## src/rtl/mult_seq_core.sv

```systemverilog
// Sequential signed multiplier: parity-checked operand capture, then a
// magnitude shift-add over WIDTH cycles with the sign applied on entry to DONE.
module mult_seq_core #(
    parameter int WIDTH = 16
) (
    input  logic               clk,
    input  logic               rst,
    input  logic               req,
    input  logic [WIDTH-1:0]   arg_a,
    input  logic               arg_a_parity,
    input  logic [WIDTH-1:0]   arg_b,
    input  logic               arg_b_parity,
    output logic               ack,
    output logic [2*WIDTH-1:0] result,
    output logic               result_parity,
    output logic               result_rdy,
    output logic               arg_parity_error
);

    localparam int RW = 2 * WIDTH;
    localparam int CW = (WIDTH > 1) ? $clog2(WIDTH) : 1;

    typedef enum logic [1:0] {
        IDLE,
        MUL,
        DONE
    } state_t;

    state_t          state_q, state_d;
    logic [CW-1:0]   cnt_q, cnt_d;
    logic [RW-1:0]   mcand_q, mcand_d;
    logic [RW-1:0]   acc_q, acc_d;
    logic [WIDTH-1:0] mplier_q, mplier_d;
    logic            neg_q, neg_d;
    logic            perr_q, perr_d;
    logic            ack_q, ack_d;
    logic            rdy_q, rdy_d;
    logic [RW-1:0]   res_q, res_d;
    logic            rpar_q, rpar_d;
    logic            aperr_q, aperr_d;

    logic             a_bad, b_bad;
    logic [WIDTH-1:0] mag_a, mag_b;
    logic [RW-1:0]    acc_sum;

    // Magnitudes fit in WIDTH unsigned bits, including -2^(WIDTH-1).
    always_comb begin
        a_bad = ^{arg_a, arg_a_parity};
        b_bad = ^{arg_b, arg_b_parity};
        mag_a = arg_a[WIDTH-1] ? (~arg_a + WIDTH'(1)) : arg_a;
        mag_b = arg_b[WIDTH-1] ? (~arg_b + WIDTH'(1)) : arg_b;
    end

    always_comb begin
        state_d  = state_q;
        cnt_d    = cnt_q;
        mcand_d  = mcand_q;
        acc_d    = acc_q;
        mplier_d = mplier_q;
        neg_d    = neg_q;
        perr_d   = perr_q;
        ack_d    = 1'b0;
        rdy_d    = 1'b0;
        res_d    = res_q;
        rpar_d   = rpar_q;
        aperr_d  = aperr_q;
        acc_sum  = mplier_q[0] ? (acc_q + mcand_q) : acc_q;

        case (state_q)
            IDLE: begin
                if (req) begin
                    ack_d    = 1'b1;
                    mcand_d  = RW'(mag_a);
                    mplier_d = mag_b;
                    acc_d    = '0;
                    cnt_d    = '0;
                    neg_d    = arg_a[WIDTH-1] ^ arg_b[WIDTH-1];
                    perr_d   = a_bad | b_bad;
                    state_d  = (a_bad | b_bad) ? DONE : MUL;
                end
            end
            MUL: begin
                mcand_d  = mcand_q << 1;
                mplier_d = mplier_q >> 1;
                if (cnt_q == CW'(WIDTH - 1)) begin
                    cnt_d   = '0;
                    state_d = DONE;
                    // Negating zero wraps back to zero, so a zero product stays +0.
                    acc_d   = neg_q ? (~acc_sum + RW'(1)) : acc_sum;
                end else begin
                    cnt_d = cnt_q + CW'(1);
                    acc_d = acc_sum;
                end
            end
            DONE: begin
                rdy_d   = 1'b1;
                state_d = IDLE;
                if (perr_q) begin
                    res_d   = '0;
                    rpar_d  = 1'b0;
                    aperr_d = 1'b1;
                end else begin
                    res_d   = acc_q;
                    rpar_d  = ^acc_q;
                    aperr_d = 1'b0;
                end
            end
            default: state_d = IDLE;
        endcase
    end

    always_ff @(posedge clk) begin
        if (rst) begin
            state_q  <= IDLE;
            cnt_q    <= '0;
            mcand_q  <= '0;
            acc_q    <= '0;
            mplier_q <= '0;
            neg_q    <= 1'b0;
            perr_q   <= 1'b0;
            ack_q    <= 1'b0;
            rdy_q    <= 1'b0;
            res_q    <= '0;
            rpar_q   <= 1'b0;
            aperr_q  <= 1'b0;
        end else begin
            state_q  <= state_d;
            cnt_q    <= cnt_d;
            mcand_q  <= mcand_d;
            acc_q    <= acc_d;
            mplier_q <= mplier_d;
            neg_q    <= neg_d;
            perr_q   <= perr_d;
            ack_q    <= ack_d;
            rdy_q    <= rdy_d;
            res_q    <= res_d;
            rpar_q   <= rpar_d;
            aperr_q  <= aperr_d;
        end
    end

    assign ack              = ack_q;
    assign result_rdy       = rdy_q;
    assign result           = res_q;
    assign result_parity    = rpar_q;
    assign arg_parity_error = aperr_q;

endmodule
```

## config.mk

```make
export PLATFORM = ihp-sg13g2
export DESIGN_NAME = mult_seq_core
export DESIGN_NICKNAME = d
export VERILOG_FILES = /design/src/rtl/mult_seq_core.sv
export SDC_FILE = /design/constraint.sdc
export NUM_CORES = 1
export LEC_CHECK = 0
export ABC_AREA = 1
export BUFFER_PORTS_ARGS = -buffer_cell sg13g2_buf_1
export CAP_MARGIN = 15
export CORE_ASPECT_RATIO = 1.4
export CORE_MARGIN = 20
export CORE_UTILIZATION = 55
export DETAILED_ROUTE_END_ITERATION = 16
export HOLD_SLACK_MARGIN = 0.06
export MAX_ROUTING_LAYER = Metal4
export PLACE_DENSITY = 0.81
export SYNTH_ARGS = -nofsm -noshare
export SYNTH_HDL_FRONTEND = slang
export SYNTH_SLANG_ARGS = --single-unit
```

## constraint.sdc

```tcl
create_clock -name clk -period 3.2 [get_ports clk]
set_clock_uncertainty 0.05 [all_clocks]
set_input_delay 0.32 -clock clk [delete_from_list [all_inputs] [get_ports clk]]
set_output_delay 0.32 -clock clk [all_outputs]
set_load 0.01 [all_outputs]
```

* After elaboration in Yosys (flattened, before gate mapping)
Index checks and enable logic that the tools add are counted. Widths: inputs -> output; s select.
Word-level totals: logic and storage cells 60, bits of input ports 37, bits in registers 124
Cells by class: bitwise operators 6, reduce and logical (&&, ||, !) cells 9, multiplexer cells 23, equal/unequal tests 5, add/subtract/negate cells 5
Operators with widths (number):
- $mux 32 | 6
- $pmux 32 s2 | 2
- $mux 16 | 3
- $reduce_xor 17->1 | 2
- $add 16x1->16 const B | 2
- $add 32x1->32 const B | 1
- $add 32x32->32 | 1
- $not 16->16 | 2
- $not 32->32 | 1
- $pmux 16 s2 | 1
- $reduce_xor 32->1 | 1
- $mux 4 | 2
- $pmux 4 s2 | 1
- $mux 2 | 3
- $reduce_and 2->1 | 3
- $add 4x1->4 const B | 1
- $eq 4x4->1 const B | 1
- $mux 1 | 4
- $ne 2x2->1 const B | 2
- $pmux 2 s2 | 1
- $eq 2x1->1 const B | 1
- $eq 2x2->1 const B | 1
- $logic_not 2->1 | 1
- $reduce_bool 2->1 | 1
- other kinds (4) | 4

* Longest topological paths before layout
Gate-level depths: netlist of the first run.
word-level depth 7, mapped depth 43, mapped depth without buffers 42

* Worst setup path after synthesis of the first run
Ideal clock, no wire load.
path kind reg-to-reg, from register acc_q[0], to register acc_q[31], arrival time 3.086 ns, path slack -0.060 ns, required time 3.026 ns, cell stages (with the launch flop) 39, clock period less this slack 3.260 ns, cell sequence dfrbpq_1 -> buf_8 -> nand2_2 -> o21ai_1 -> nand2_2 -> nand2_2 -> nand3_1 -> nor2b_1 -> a21o_1 -> or2_1 -> or2_1 -> nor2_2 -> nand2b_2 -> nor2_2 -> nand2b_2 -> nor2_2 -> nand2b_2 -> nor2_2 -> (+3 left out) -> nand2b_2 -> nor2_2 -> nand2_2 -> nor2_2 -> nand2_2 -> nor2_2 -> nand2_2 -> nor2b_2 -> nand2_2 -> nor2_2 -> nand3_1 -> nor2_2 -> nand2_2 -> nand2_2 -> nand2_2 -> nand2_2 -> nand3_1 -> a21oi_2
On the way: longest elaborated chain between the ends 7
RTL lines:
- start: declaration | RTL line 32 | logic [RW-1:0] acc_q, acc_d;
- start signal: assignment | RTL line 117 | acc_q <= '0;
- start signal: assignment | RTL line 130 | acc_q <= acc_d;
- $add 32x32->32 | RTL line 67 | acc_sum = mplier_q[0] ? (acc_q + mcand_q) : acc_q;
- $mux 32 (*) | RTL line 67
- $not 32->32 | RTL line 89 | acc_d = neg_q ? (~acc_sum + RW'(1)) : acc_sum;
- $add 32x1->32 | RTL line 89
- $mux 32 | RTL line 89
- $mux 32 (*) | RTL line 85 | if (cnt_q == CW'(WIDTH - 1)) begin
- $pmux 32 s2 (*) | RTL line 69 | case (state_q)
Every way passes the cells marked *; elsewhere a longest branch is shown, timed or not. A chain may end at the register's enable or synchronous reset.

* Worst setup path after layout of the first run
Same ends and word-level chain as after synthesis.

==> summary.txt, run 1 <==
Status
  – Status: finished with violations
  – Failing checks: fanout limit, setup timing

Detailed routing
  – First DRT Iteration DRCs: 595
  – DRT Pass-1 Iters: 4
  – Routed length per instance: 20.6 µm
  – Wire length on Metal2: 18.3 mm
  – Routed wl Metal4: 2.46 mm
  – Metal3 wire len: 12.8 mm
  – # DRC: 0
  – Routed wire length: 33.5 mm
  – Post-DRT Antenna Nets: 0
  – Vias after detailed routing: 9103
  – Vias/cell: 5.60

Placed design
  – Final HPWL DP: 24.6 mm
  – I/O Buffers: 72
  – Placer Congestion: 0.672
  – DP Worst Slack: -199 ps
  – Area after DPL: 17800 µm²

Critical path
  – Crit path DAT: 3690 ps
  – CP Launch Type: flip-flop
  – Largest stage delay, worst path: 180 ps
  – Most used cell, CP: nand2_2
  – Worst Path Required: 3390 ps
  – CP max stage cell: dfrbpq_1
  – Critical path fanouts, max: 3
  – Crit path capture type: flip-flop
  – Crit Path Category: reg -> reg

Synth
  – Synthesis Warnings: 1
  – Syn Std Cell Area: 15900 µm²
  – Sequential area share after synthesis: 38.2%
  – Post-synth top area share: 38.2%
  – Syn avg cell area: 12.8 µm²
  – Most frequent cell after synthesis: nand2_1
  – Post-Syn Instances: 1237
  – #FFs+latches synth: 124
  – Yosys top cell by area: dfrbpq_1
  – Synth cell types: 31
  – Synth area leaders: dfrbpq_1, nand2_1, a21oi_1
  – Primary FF master, synth: dfrbpq_1
  – Most frequent cells after synthesis: nand2_1, a21oi_1, dfrbpq_1

Global routing
  – Initial antenna violation count: 0
  – Remaining global-route overflow: 0
  – Number of global-route vias before repair: 8660
  – Largest net degree at the start of global routing: 17
  – First-pass GRT wire length: 54.1 mm
  – Global-route usage over all layers: 14.2%

Clock network
  – Htree depth: 5
  – TritonCTS clock tree: built
  – Clock sink total: 124
  – Worst-Skew Late Latency: 360 ps
  – CTS max path bufs: 3
  – TritonCTS Buffers: 49
  – CTS clk-pin slew, worst paths: 30 ps
  – CTS Root Cell: buf_8

Timing
  – Setup violations, final: 7
  – Worst Slack Setup Final: -301 ps
  – Worst-Margin Slew: 507 ps
  – Pins Over Slew Limit: 0
  – Max Clk Rate: 0.286 GHz
  – Max-fanout violation count: 1
  – Period minus WS final: 3500 ps
  – Final Hold Viols: 0
  – Worst rel slew slack: 79.8%
  – Worst hold slack: 121 ps
  – Fin crit share: 109%
  – RSZ-0062 raised after global routing: true

Power and ir drop
  – Pint: 4.31 mW
  – Combinational group share of total power: 24.7%
  – Clock power share: 35.2%
  – Lkg Pwr: 620 nW
  – Sw frac: 27.0%
  – NetSw: 1.60 mW
  – Register share of total power: 40.1%
  – Pwr dens: 296 nW/µm²
  – Maximum vdd drop: 5.70 mV

Layout
  – Fraction of layout instances using a drive strength above 1: 8.74%
  – N_diodes: 0
  – Area delta synth->final: 25.5%
  – Filler cell count: 1400
  – Final layout net count: 1660
  – Final non-filler cell area: 19900 µm²

Floorplan
  – Die ar.: 44300 µm²
  – Rows: 52
  – Placeable Area: 28100 µm²
  – I/O pin count: 73
  – Number of well taps: 0
  – Die height: 241 µm
  – Initial Util: 56.5%
  – Die width: 184 µm

Hold path
  – Hold Crit Class: in -> reg

Run
  – Maxcap violations: 0
[power groups by stage]
stage	clock [mW]	sequential [mW]	combinational, mW
2_1_floorplan	0	2.36	0.907
6_report	2.08	2.37	1.46
4_1_cts	2.09	2.37	1.35
5_1_grt	2.18	2.38	1.63
3_5_place_dp	0	2.39	1.29
3_3_place_gp	0	2.38	1.25
[layer usage]
metal	global-route usage, %	vias to the layer above	share of wire (%)
Metal1	-	4789	-
Metal2	28.6	3944	55
Metal3	13.5	370	38
Metal4	0.688	0	7.3
Metal5	-	-	0
[path summary, 6_finish.rpt]
path / to / cells past startpoint / startpoint / slack, ps
worst min register to register: mplier_q[15] / 2 / mplier_q[15] / 260
worst max register to register: acc_q[31] / 42 / acc_q[0] / -300
worst max-delay path: acc_q[31] / 42 / acc_q[0] / -300
worst min-delay path: result[4] / 2 / rst / 120
[cells by family after synthesis]
logic type,count (synthesis),synth area share [%]
other cells,1,0.0457
compound gates,286,17.3
xor+xnor,86,7.86
buf+inv,190,8.09
simple gates,550,28.5
flops,124,38.2
[stage by stage]
stage,util (%),TNS (ps),power (mW),instances
after global placement,63.1,-346,3.63,1508
after detailed placement,63.1,-622,3.67,1508
after global routing,70.9,-3690,6.19,1625
final,70.9,-1500,5.91,1625
after floorplan,-,-26.7,3.27,1360
after CTS,70.2,-410,5.82,1612
[flip-flops by register name, indices dropped and copies added, names as in the netlist, 2 cells and up]
| name | flops |
|---|---|
| cnt_q | 4 |
| acc_q | 32 |
| mcand_q | 32 |
| state_q | 2 |
| result | 32 |
| mplier_q | 16 |
[critical path, delay by kind of cell (launching register included)]
family | cells | cell delay, ps
simple gates | 34 | 2540
flops | 1 | 180
compound gates | 3 | 260
buf+inv | 5 | 350
[repair_timing]
| item | 4_1_cts | 5_1_grt |
|---|---|---|
| gates resized for setup | 23 | 26 |
| hold buffers | 0 | 0 |
| setup buffers | 51 | 23 |
| pin swaps | 26 | 23 |
| setup endpoints to repair | 6 | 12 |
[cell usage in the layout, fill, tap and decap left out, drive strengths merged, types with 19 or more instances in the layout]
cell and count:
inv 118, nand3 71, a22oi 51, nor2 118, nand3b 19, nor3 21, a21oi 153, buf 337
tiehi 124, xor2 22, o21ai 72, nand2 261, xnor2 64, dfrbpq 124, nand2b 28
[area by class of cell]
cell class,instances,area [µm²],area share (%)
repair buffers,288,2140,10.7
multi-input cells,922,8650,43.4
clock buffers,49,1500,7.54
flip-flops and latches,124,6080,30.5
clock inverters,4,21.8,0.109
tie cells,124,900,4.51
inverters,114,642,3.22
Note: power is estimated with default switching activity, not from simulation.
==> run 2, diff against run 1 <==
CORE_ASPECT_RATIO = 1.5   (was 1.4)
==> run 2 against run 1 <==
The flow still finishes with violations (fanout limit, setup timing). Combinational power about the same. Clock power about the same. Core utilization about the same. Count of clock-buffer cells in the layout unchanged. Non-clock buffer count increased by 15. Sequential power about the same. Critical path type unchanged. Critical endpoint unchanged. Largest cell class unchanged. Highest routed layer unchanged.
==> summary.txt, run 2 (synthesis gave the netlist of run 1 again) <==
Global routing
  – Remaining global-route overflow: 0 (unchanged)
  – Global-route usage over all layers: 13.6% (-0.62 points)
  – First-pass GRT wire length: 51.8 mm (-4.2%)
  – Initial antenna violation count: 0 (unchanged)
  – Number of global-route vias before repair: 8472 (-2.2%)
  – Largest net degree at the start of global routing: 17 (unchanged)

Critical path
  – Reg2Reg Setup Slack: -260 ps (+40 ps)
  – Most used cell, CP: nand2_2
  – Crit path DAT: 3660 ps (-30 ps)
  – Reg-to-reg startpoint: acc_q[1]
  – Crit path capture type: flip-flop
  – CP max stage cell: dfrbpq_2
  – Worst Path Required: 3400 ps (about the same)
  – Critical Path Sink: acc_q[31]
  – CP Launch Type: flip-flop
  – Worst reg2reg endpoint: acc_q[31]
  – Largest stage delay, worst path: 210 ps (+30 ps)
  – Critical path fanouts, max: 4 (+1)
  – Critical path origin: acc_q[1]
  – Crit Path Category: reg -> reg
  – R2R depth: 40 (-4.8%)

Timing
  – Max Clk Rate: 0.289 GHz (+1.2%)
  – Period minus WS final: 3460 ps (-40.5 ps)
  – Worst rel slew slack: 84.0% (+4.2 points)
  – Fin crit share: 108% (-1.3 points)
  – Max-fanout violation count: 1 (unchanged)
  – Final Hold Viols: 0 (unchanged)
  – Pins Over Slew Limit: 0 (unchanged)
  – Worst Slack Setup Final: -261 ps (+40.5 ps)
  – Worst-Margin Slew: 401 ps (-106 ps)
  – RSZ-0062 raised after global routing: true
  – Setup violations, final: 8 (+1)

Layout
  – N_diodes: 0 (unchanged)
  – Final layout net count: 1675 (+0.90%)
  – Register area: 6080 µm² (about the same)
  – Most common cell after layout, fill and taps aside: buf_1
  – Fraction of layout instances using a drive strength above 1: 8.66% (-0.080 points)
  – Filler cell count: 1386 (-1.0%)
  – Commonest non-fill, non-tap cells in the layout: buf_1, nand2_1, a21oi_1
  – Area delta synth->final: 26.0%
  – Final std cells w/o fill: 1640 (+0.92%)
  – Final non-filler cell area: 20000 µm² (+0.42%)
  – Multi-input logic area: 8650 µm² (unchanged)

Placed design
  – I/O Buffers: 72 (unchanged)
  – Placer Congestion: 0.668 (-0.65%)
  – Final HPWL DP: 24.2 mm (-1.6%)
  – Placed cell count: 1502 (-0.40%)
  – Area after DPL: 17700 µm² (-0.24%)
  – DP Worst Slack: -266 ps (-66.8 ps)

Power and ir drop
  – NetSw: 1.59 mW (-0.23%)
  – Lkg Pwr: 628 nW (+1.3%)
  – Sw frac: 26.8% (-0.19 points)
  – Clock power share: 35.1% (about the same)
  – Combinational group share of total power: 25.0% (+0.3 points)
  – Pwr Total: 5.94 mW (+0.49%)
  – Pint: 4.34 mW (+0.76%)
  – Register share of total power: 40.0% (about the same)
  – Maximum vdd drop: 5.46 mV (-4.2%)
  – Pwr dens: 297 nW/µm² (about the same)

Clock network
  – TritonCTS clock tree: built
  – Worst-Skew Late Latency: 360 ps (about the same)
  – Htree depth: 5 (unchanged)
  – # hold bufs at CTS: 0 (unchanged)
  – CTS max path bufs: 3 (unchanged)
  – CTS Root Cell: buf_8
  – TritonCTS Buffers: 49 (unchanged)
  – CTS clk-pin slew, worst paths: 20 ps (about the same)
  – Clock sink total: 124 (unchanged)

Detailed routing
  – Vias/cell: 5.55 (-0.87%)
  – Vias after detailed routing: 9107 (+0.044%)
  – First DRT Iteration DRCs: 577 (-3.0%)
  – Routed wire length: 32.3 mm (-3.5%)
  – Routed length per instance: 19.7 µm (-4.4%)
  – # DRC: 0 (unchanged)
  – Post-DRT Antenna Nets: 0 (unchanged)
  – DRT Pass-1 Iters: 4 (unchanged)

Floorplan
  – Die ar.: 44400 µm² (+0.20%)
  – Die width: 179 µm (-2.7%)
  – Die height: 248 µm (+2.9%)
  – I/O pin count: 73 (unchanged)
  – Number of well taps: 0 (unchanged)
  – Placeable Area: 28200 µm² (+0.36%)
  – Initial Util: 56.3% (-0.20 points)
  – Rows: 54 (+3.8%)

Run
  – Maxcap violations: 0 (unchanged)

Status
  – Status: finished with violations
  – Failing checks: fanout limit, setup timing

Hold path
  – Hold Crit Class: in -> reg
  – Critical hold path startpoint: rst
  – Hold path cells: 2 (unchanged)
==> run 2: what timing repair did <==
item,in CTS,in global routing
endpoints found under the setup margin,6,13
setup buffers,62,30
resized for setup,20,26
pin swaps,28,28
==> run 2: worst max-delay path: cells and delay by family, from the launching register on <==
family / cells / cell delay, ps
compound gates: 3 / 230
buf+inv: 3 / 240
flops: 1 / 210
simple gates: 34 / 2600
==> run 2: metrics by stage <==
step | hold slack, ps | TNS (ps) | util [%]
finish | 151 | -1130 | 71.0
global route | 155 | -4270 | 71.0
CTS | 138 | -407 | 70.0
detailed placement | 245 | -758 | 62.8
global placement | 240 | -243 | 62.8
floorplan | 222 | -26.7 | -
==> run 2: layout make-up <==
cell class / count / area share [%]
clock buffers: 49 / 7.51
flip-flops and latches: 124 / 30.4
tie cells: 124 / 4.49
multi-input cells: 922 / 43.2
repair buffers: 303 / 11.2
clock inverters: 4 / 0.109
inverters: 114 / 3.14
==> run 2: power by group through the flow <==
| stage | registers (mW) | clock network (mW) | logic (mW) |
|---|---|---|---|
| 3_5_place_dp | 2.39 | 0 | 1.27 |
| 5_1_grt | 2.39 | 2.17 | 1.65 |
| 6_report | 2.37 | 2.08 | 1.48 |
| 3_3_place_gp | 2.38 | 0 | 1.24 |
| 4_1_cts | 2.37 | 2.10 | 1.38 |
| 2_1_floorplan | 2.36 | 0 | 0.907 |
==> run 2: worst min path at each step <==
stage | to | slack, ps
floorplan | neg_q | 220
global placement | neg_q | 240
detailed placement | cnt_q[1] | 250
CTS | cnt_q[3] | 140
global route | cnt_q[3] | 150
finish | cnt_q[3] | 150
==> run 2: per-layer routing <==
metal / routed length, µm / global-route usage (%)
Metal3: 12100 / 12.9
Metal2: 17900 / 27.6
Metal5: 0 / -
Metal4: 2360 / 0.422
==> run 3, diff against run 2 <==
SKIP_CTS_REPAIR_TIMING = 1   (was unset)
==> run 3 against run 2 <==
The run still ends with fanout limit, setup timing unresolved. Total power fell by 2.6%. Highest routed layer unchanged. Non-clock buffer count fell by 58. Sequential share of layout area up 0.71 points. Sequential power is essentially flat. Clock power hardly changed.
==> summary.txt, run 3 (synthesis gave the netlist of run 1 again) <==
Power and ir drop
  – Clock power share: 36.0% (+0.9 points)
  – NetSw: 1.53 mW (-3.8%)
  – Lkg Pwr: 649 nW (+3.4%)
  – Sw frac: 26.5% (-0.34 points)
  – Maximum vdd drop: 4.45 mV (-18%)
  – Pint: 4.25 mW (-2.1%)
  – Register share of total power: 41.0% (+1.0 points)
  – Combinational group share of total power: 23.0% (-2.0 points)
  – Pwr dens: 296 nW/µm² (-0.31%)

Timing
  – RSZ-0062 raised after global routing: true
  – Worst Slack Setup Final: -270 ps (-9.39 ps)
  – Pins Over Slew Limit: 0 (unchanged)
  – Final Hold Viols: 0 (unchanged)
  – Period minus WS final: 3470 ps (+9.39 ps)
  – Worst rel slew slack: 83.8% (-0.19 points)
  – Worst-Margin Slew: 406 ps (+4.80 ps)
  – Max-fanout violation count: 1 (unchanged)
  – Setup violations, final: 6 (-2)
  – Fin crit share: 108% (+0.29 points)
  – Max Clk Rate: 0.288 GHz (-0.27%)

Floorplan
  – I/O pin count: 73 (unchanged)
  – Rows: 54 (unchanged)
  – Number of well taps: 0 (unchanged)
  – Die width: 179 µm (unchanged)
  – Placeable Area: 28200 µm² (unchanged)
  – Die ar.: 44400 µm² (unchanged)
  – Die height: 248 µm (unchanged)
  – Initial Util: 56.3% (unchanged)

Detailed routing
  – Post-DRT Antenna Nets: 0 (unchanged)
  – Wire length on Metal2: 17.7 mm (-0.70%)
  – Routed wire length: 31.5 mm (-2.7%)
  – Routed length per instance: 19.9 µm (+0.83%)
  – Vias/cell: 5.52 (-0.59%)
  – Routed wl Metal4: 1.88 mm (-20%)
  – # DRC: 0 (unchanged)
  – Metal3 wire len: 11.8 mm (-2.3%)
  – DRT Pass-1 Iters: 4 (unchanged)
  – Vias after detailed routing: 8733 (-4.1%)
  – First DRT Iteration DRCs: 514 (-11%)

Clock network
  – CTS clk-pin slew, worst paths: 20 ps (about the same)
  – Htree depth: 5 (unchanged)
  – CTS Root Cell: buf_8
  – TritonCTS Buffers: 49 (unchanged)
  – Clock sink total: 124 (unchanged)
  – Worst-Skew Late Latency: 370 ps (about the same)
  – TritonCTS clock tree: built
  – CTS max path bufs: 3 (unchanged)

Layout
  – Area delta synth->final: 23.2%
  – Fraction of layout instances using a drive strength above 1: 8.41% (-0.25 points)
  – N_diodes: 0 (unchanged)
  – Commonest non-fill, non-tap cells in the layout: buf_1, nand2_1, a21oi_1
  – Most common cell after layout, fill and taps aside: buf_1
  – Final core utilization: 69.3% (-1.6 points)
  – Final std cells w/o fill: 1582 (-3.5%)
  – Final layout net count: 1617 (-3.5%)

Global routing
  – First-pass GRT wire length: 49.9 mm (-3.8%)
  – Remaining global-route overflow: 0 (unchanged)
  – Number of global-route vias before repair: 8196 (-3.3%)
  – Largest net degree at the start of global routing: 17 (unchanged)
  – Global-route usage over all layers: 13.1% (-0.50 points)
  – Initial antenna violation count: 0 (unchanged)

Placed design
  – Final HPWL DP: 24.2 mm (unchanged)
  – DP Worst Slack: -266 ps (unchanged)
  – Placer Congestion: 0.668 (unchanged)
  – I/O Buffers: 72 (unchanged)
  – Placed cell count: 1502 (unchanged)

Critical path
  – Critical path fanouts, max: 4 (unchanged)
  – CP delay by family, top: simple AND/OR/NAND/NOR gates
  – Crit Path Category: reg -> reg
  – CP Launch Type: flip-flop
  – Buf/Inv on CP: 0 (-3)
  – Largest stage delay, worst path: 210 ps (about the same)
  – Most used cell, CP: nand2_2
  – Crit path capture type: flip-flop
  – CP max stage cell: dfrbpq_2
  – Crit path DAT: 3670 ps (about the same)
  – Worst Path Required: 3400 ps (about the same)

Hold path
  – Hold Crit Class: in -> reg

Run
  – Maxcap violations: 0 (unchanged)

Status
  – Status: finished with violations
  – Failing checks: fanout limit, setup timing
run 3: cell types whose count changed in the layout (fill, tap and decap cells not counted):
cell and delta:
buf_1 -54, nand2_1 -1, inv_4 +1, inv_2 -1
nor3_2 -1, nand2_2 +1, nor3_1 +1, a21oi_1 +5
a21oi_2 -5, buf_2 -4
run 3: area by class of cell:
| type | count | area (µm²) |
|---|---|---|
| Clock buffer | 49 | 1500 |
| Clock inverter | 4 | 21.8 |
| Fill cell | 1422 | 8650 |
| Inverter | 114 | 633 |
| Multi-Input combinational cell | 922 | 8620 |
| Sequential cell | 124 | 6080 |
| Tie cell | 124 | 900 |
| Timing Repair Buffer | 245 | 1810 |
run 3: final timing paths:
| check | startpoint | endpoint | slack (ps) | cells past startpoint |
|---|---|---|---|---|
| setup / recovery | acc_q[1] | acc_q[31] | -270 | 37 |
| hold / removal | rst | cnt_q[3] | 150 | 2 |
| setup reg to reg | acc_q[1] | acc_q[31] | -270 | 37 |
| hold reg to reg | neg_q | neg_q | 250 | 2 |
run 3: worst reg2reg max path, delay by kind of cell, from the launching register on:
family,cells,stage delay (ps)
compound gates,3,390
flops,1,210
simple gates,34,2690
run 3: stage by stage:
step	hold WS (ps)	instance area [µm²]	power [mW]	setup TNS, ps
CTS	138	19200	5.75	-1070
floorplan	222	16800	3.27	-26.7
global placement	240	17700	3.62	-243
finish	149	19600	5.78	-921
detailed placement	245	17700	3.65	-758
global route	157	19600	6.06	-3600
run 3: power groups by stage:
stage / sequential, mW / combinational (mW) / clock, mW
2_1_floorplan: 2.36 / 0.907 / 0
3_3_place_gp: 2.38 / 1.24 / 0
3_5_place_dp: 2.39 / 1.27 / 0
4_1_cts: 2.37 / 1.28 / 2.10
5_1_grt: 2.39 / 1.49 / 2.17
6_report: 2.37 / 1.33 / 2.08
run 3: layer usage:
layer / part of all wire [%] / GRT usage [%]
Metal4: 6.0 / 0.422
Metal3: 38 / 12.6
Metal5: 0 / -
Metal2: 56 / 26.4
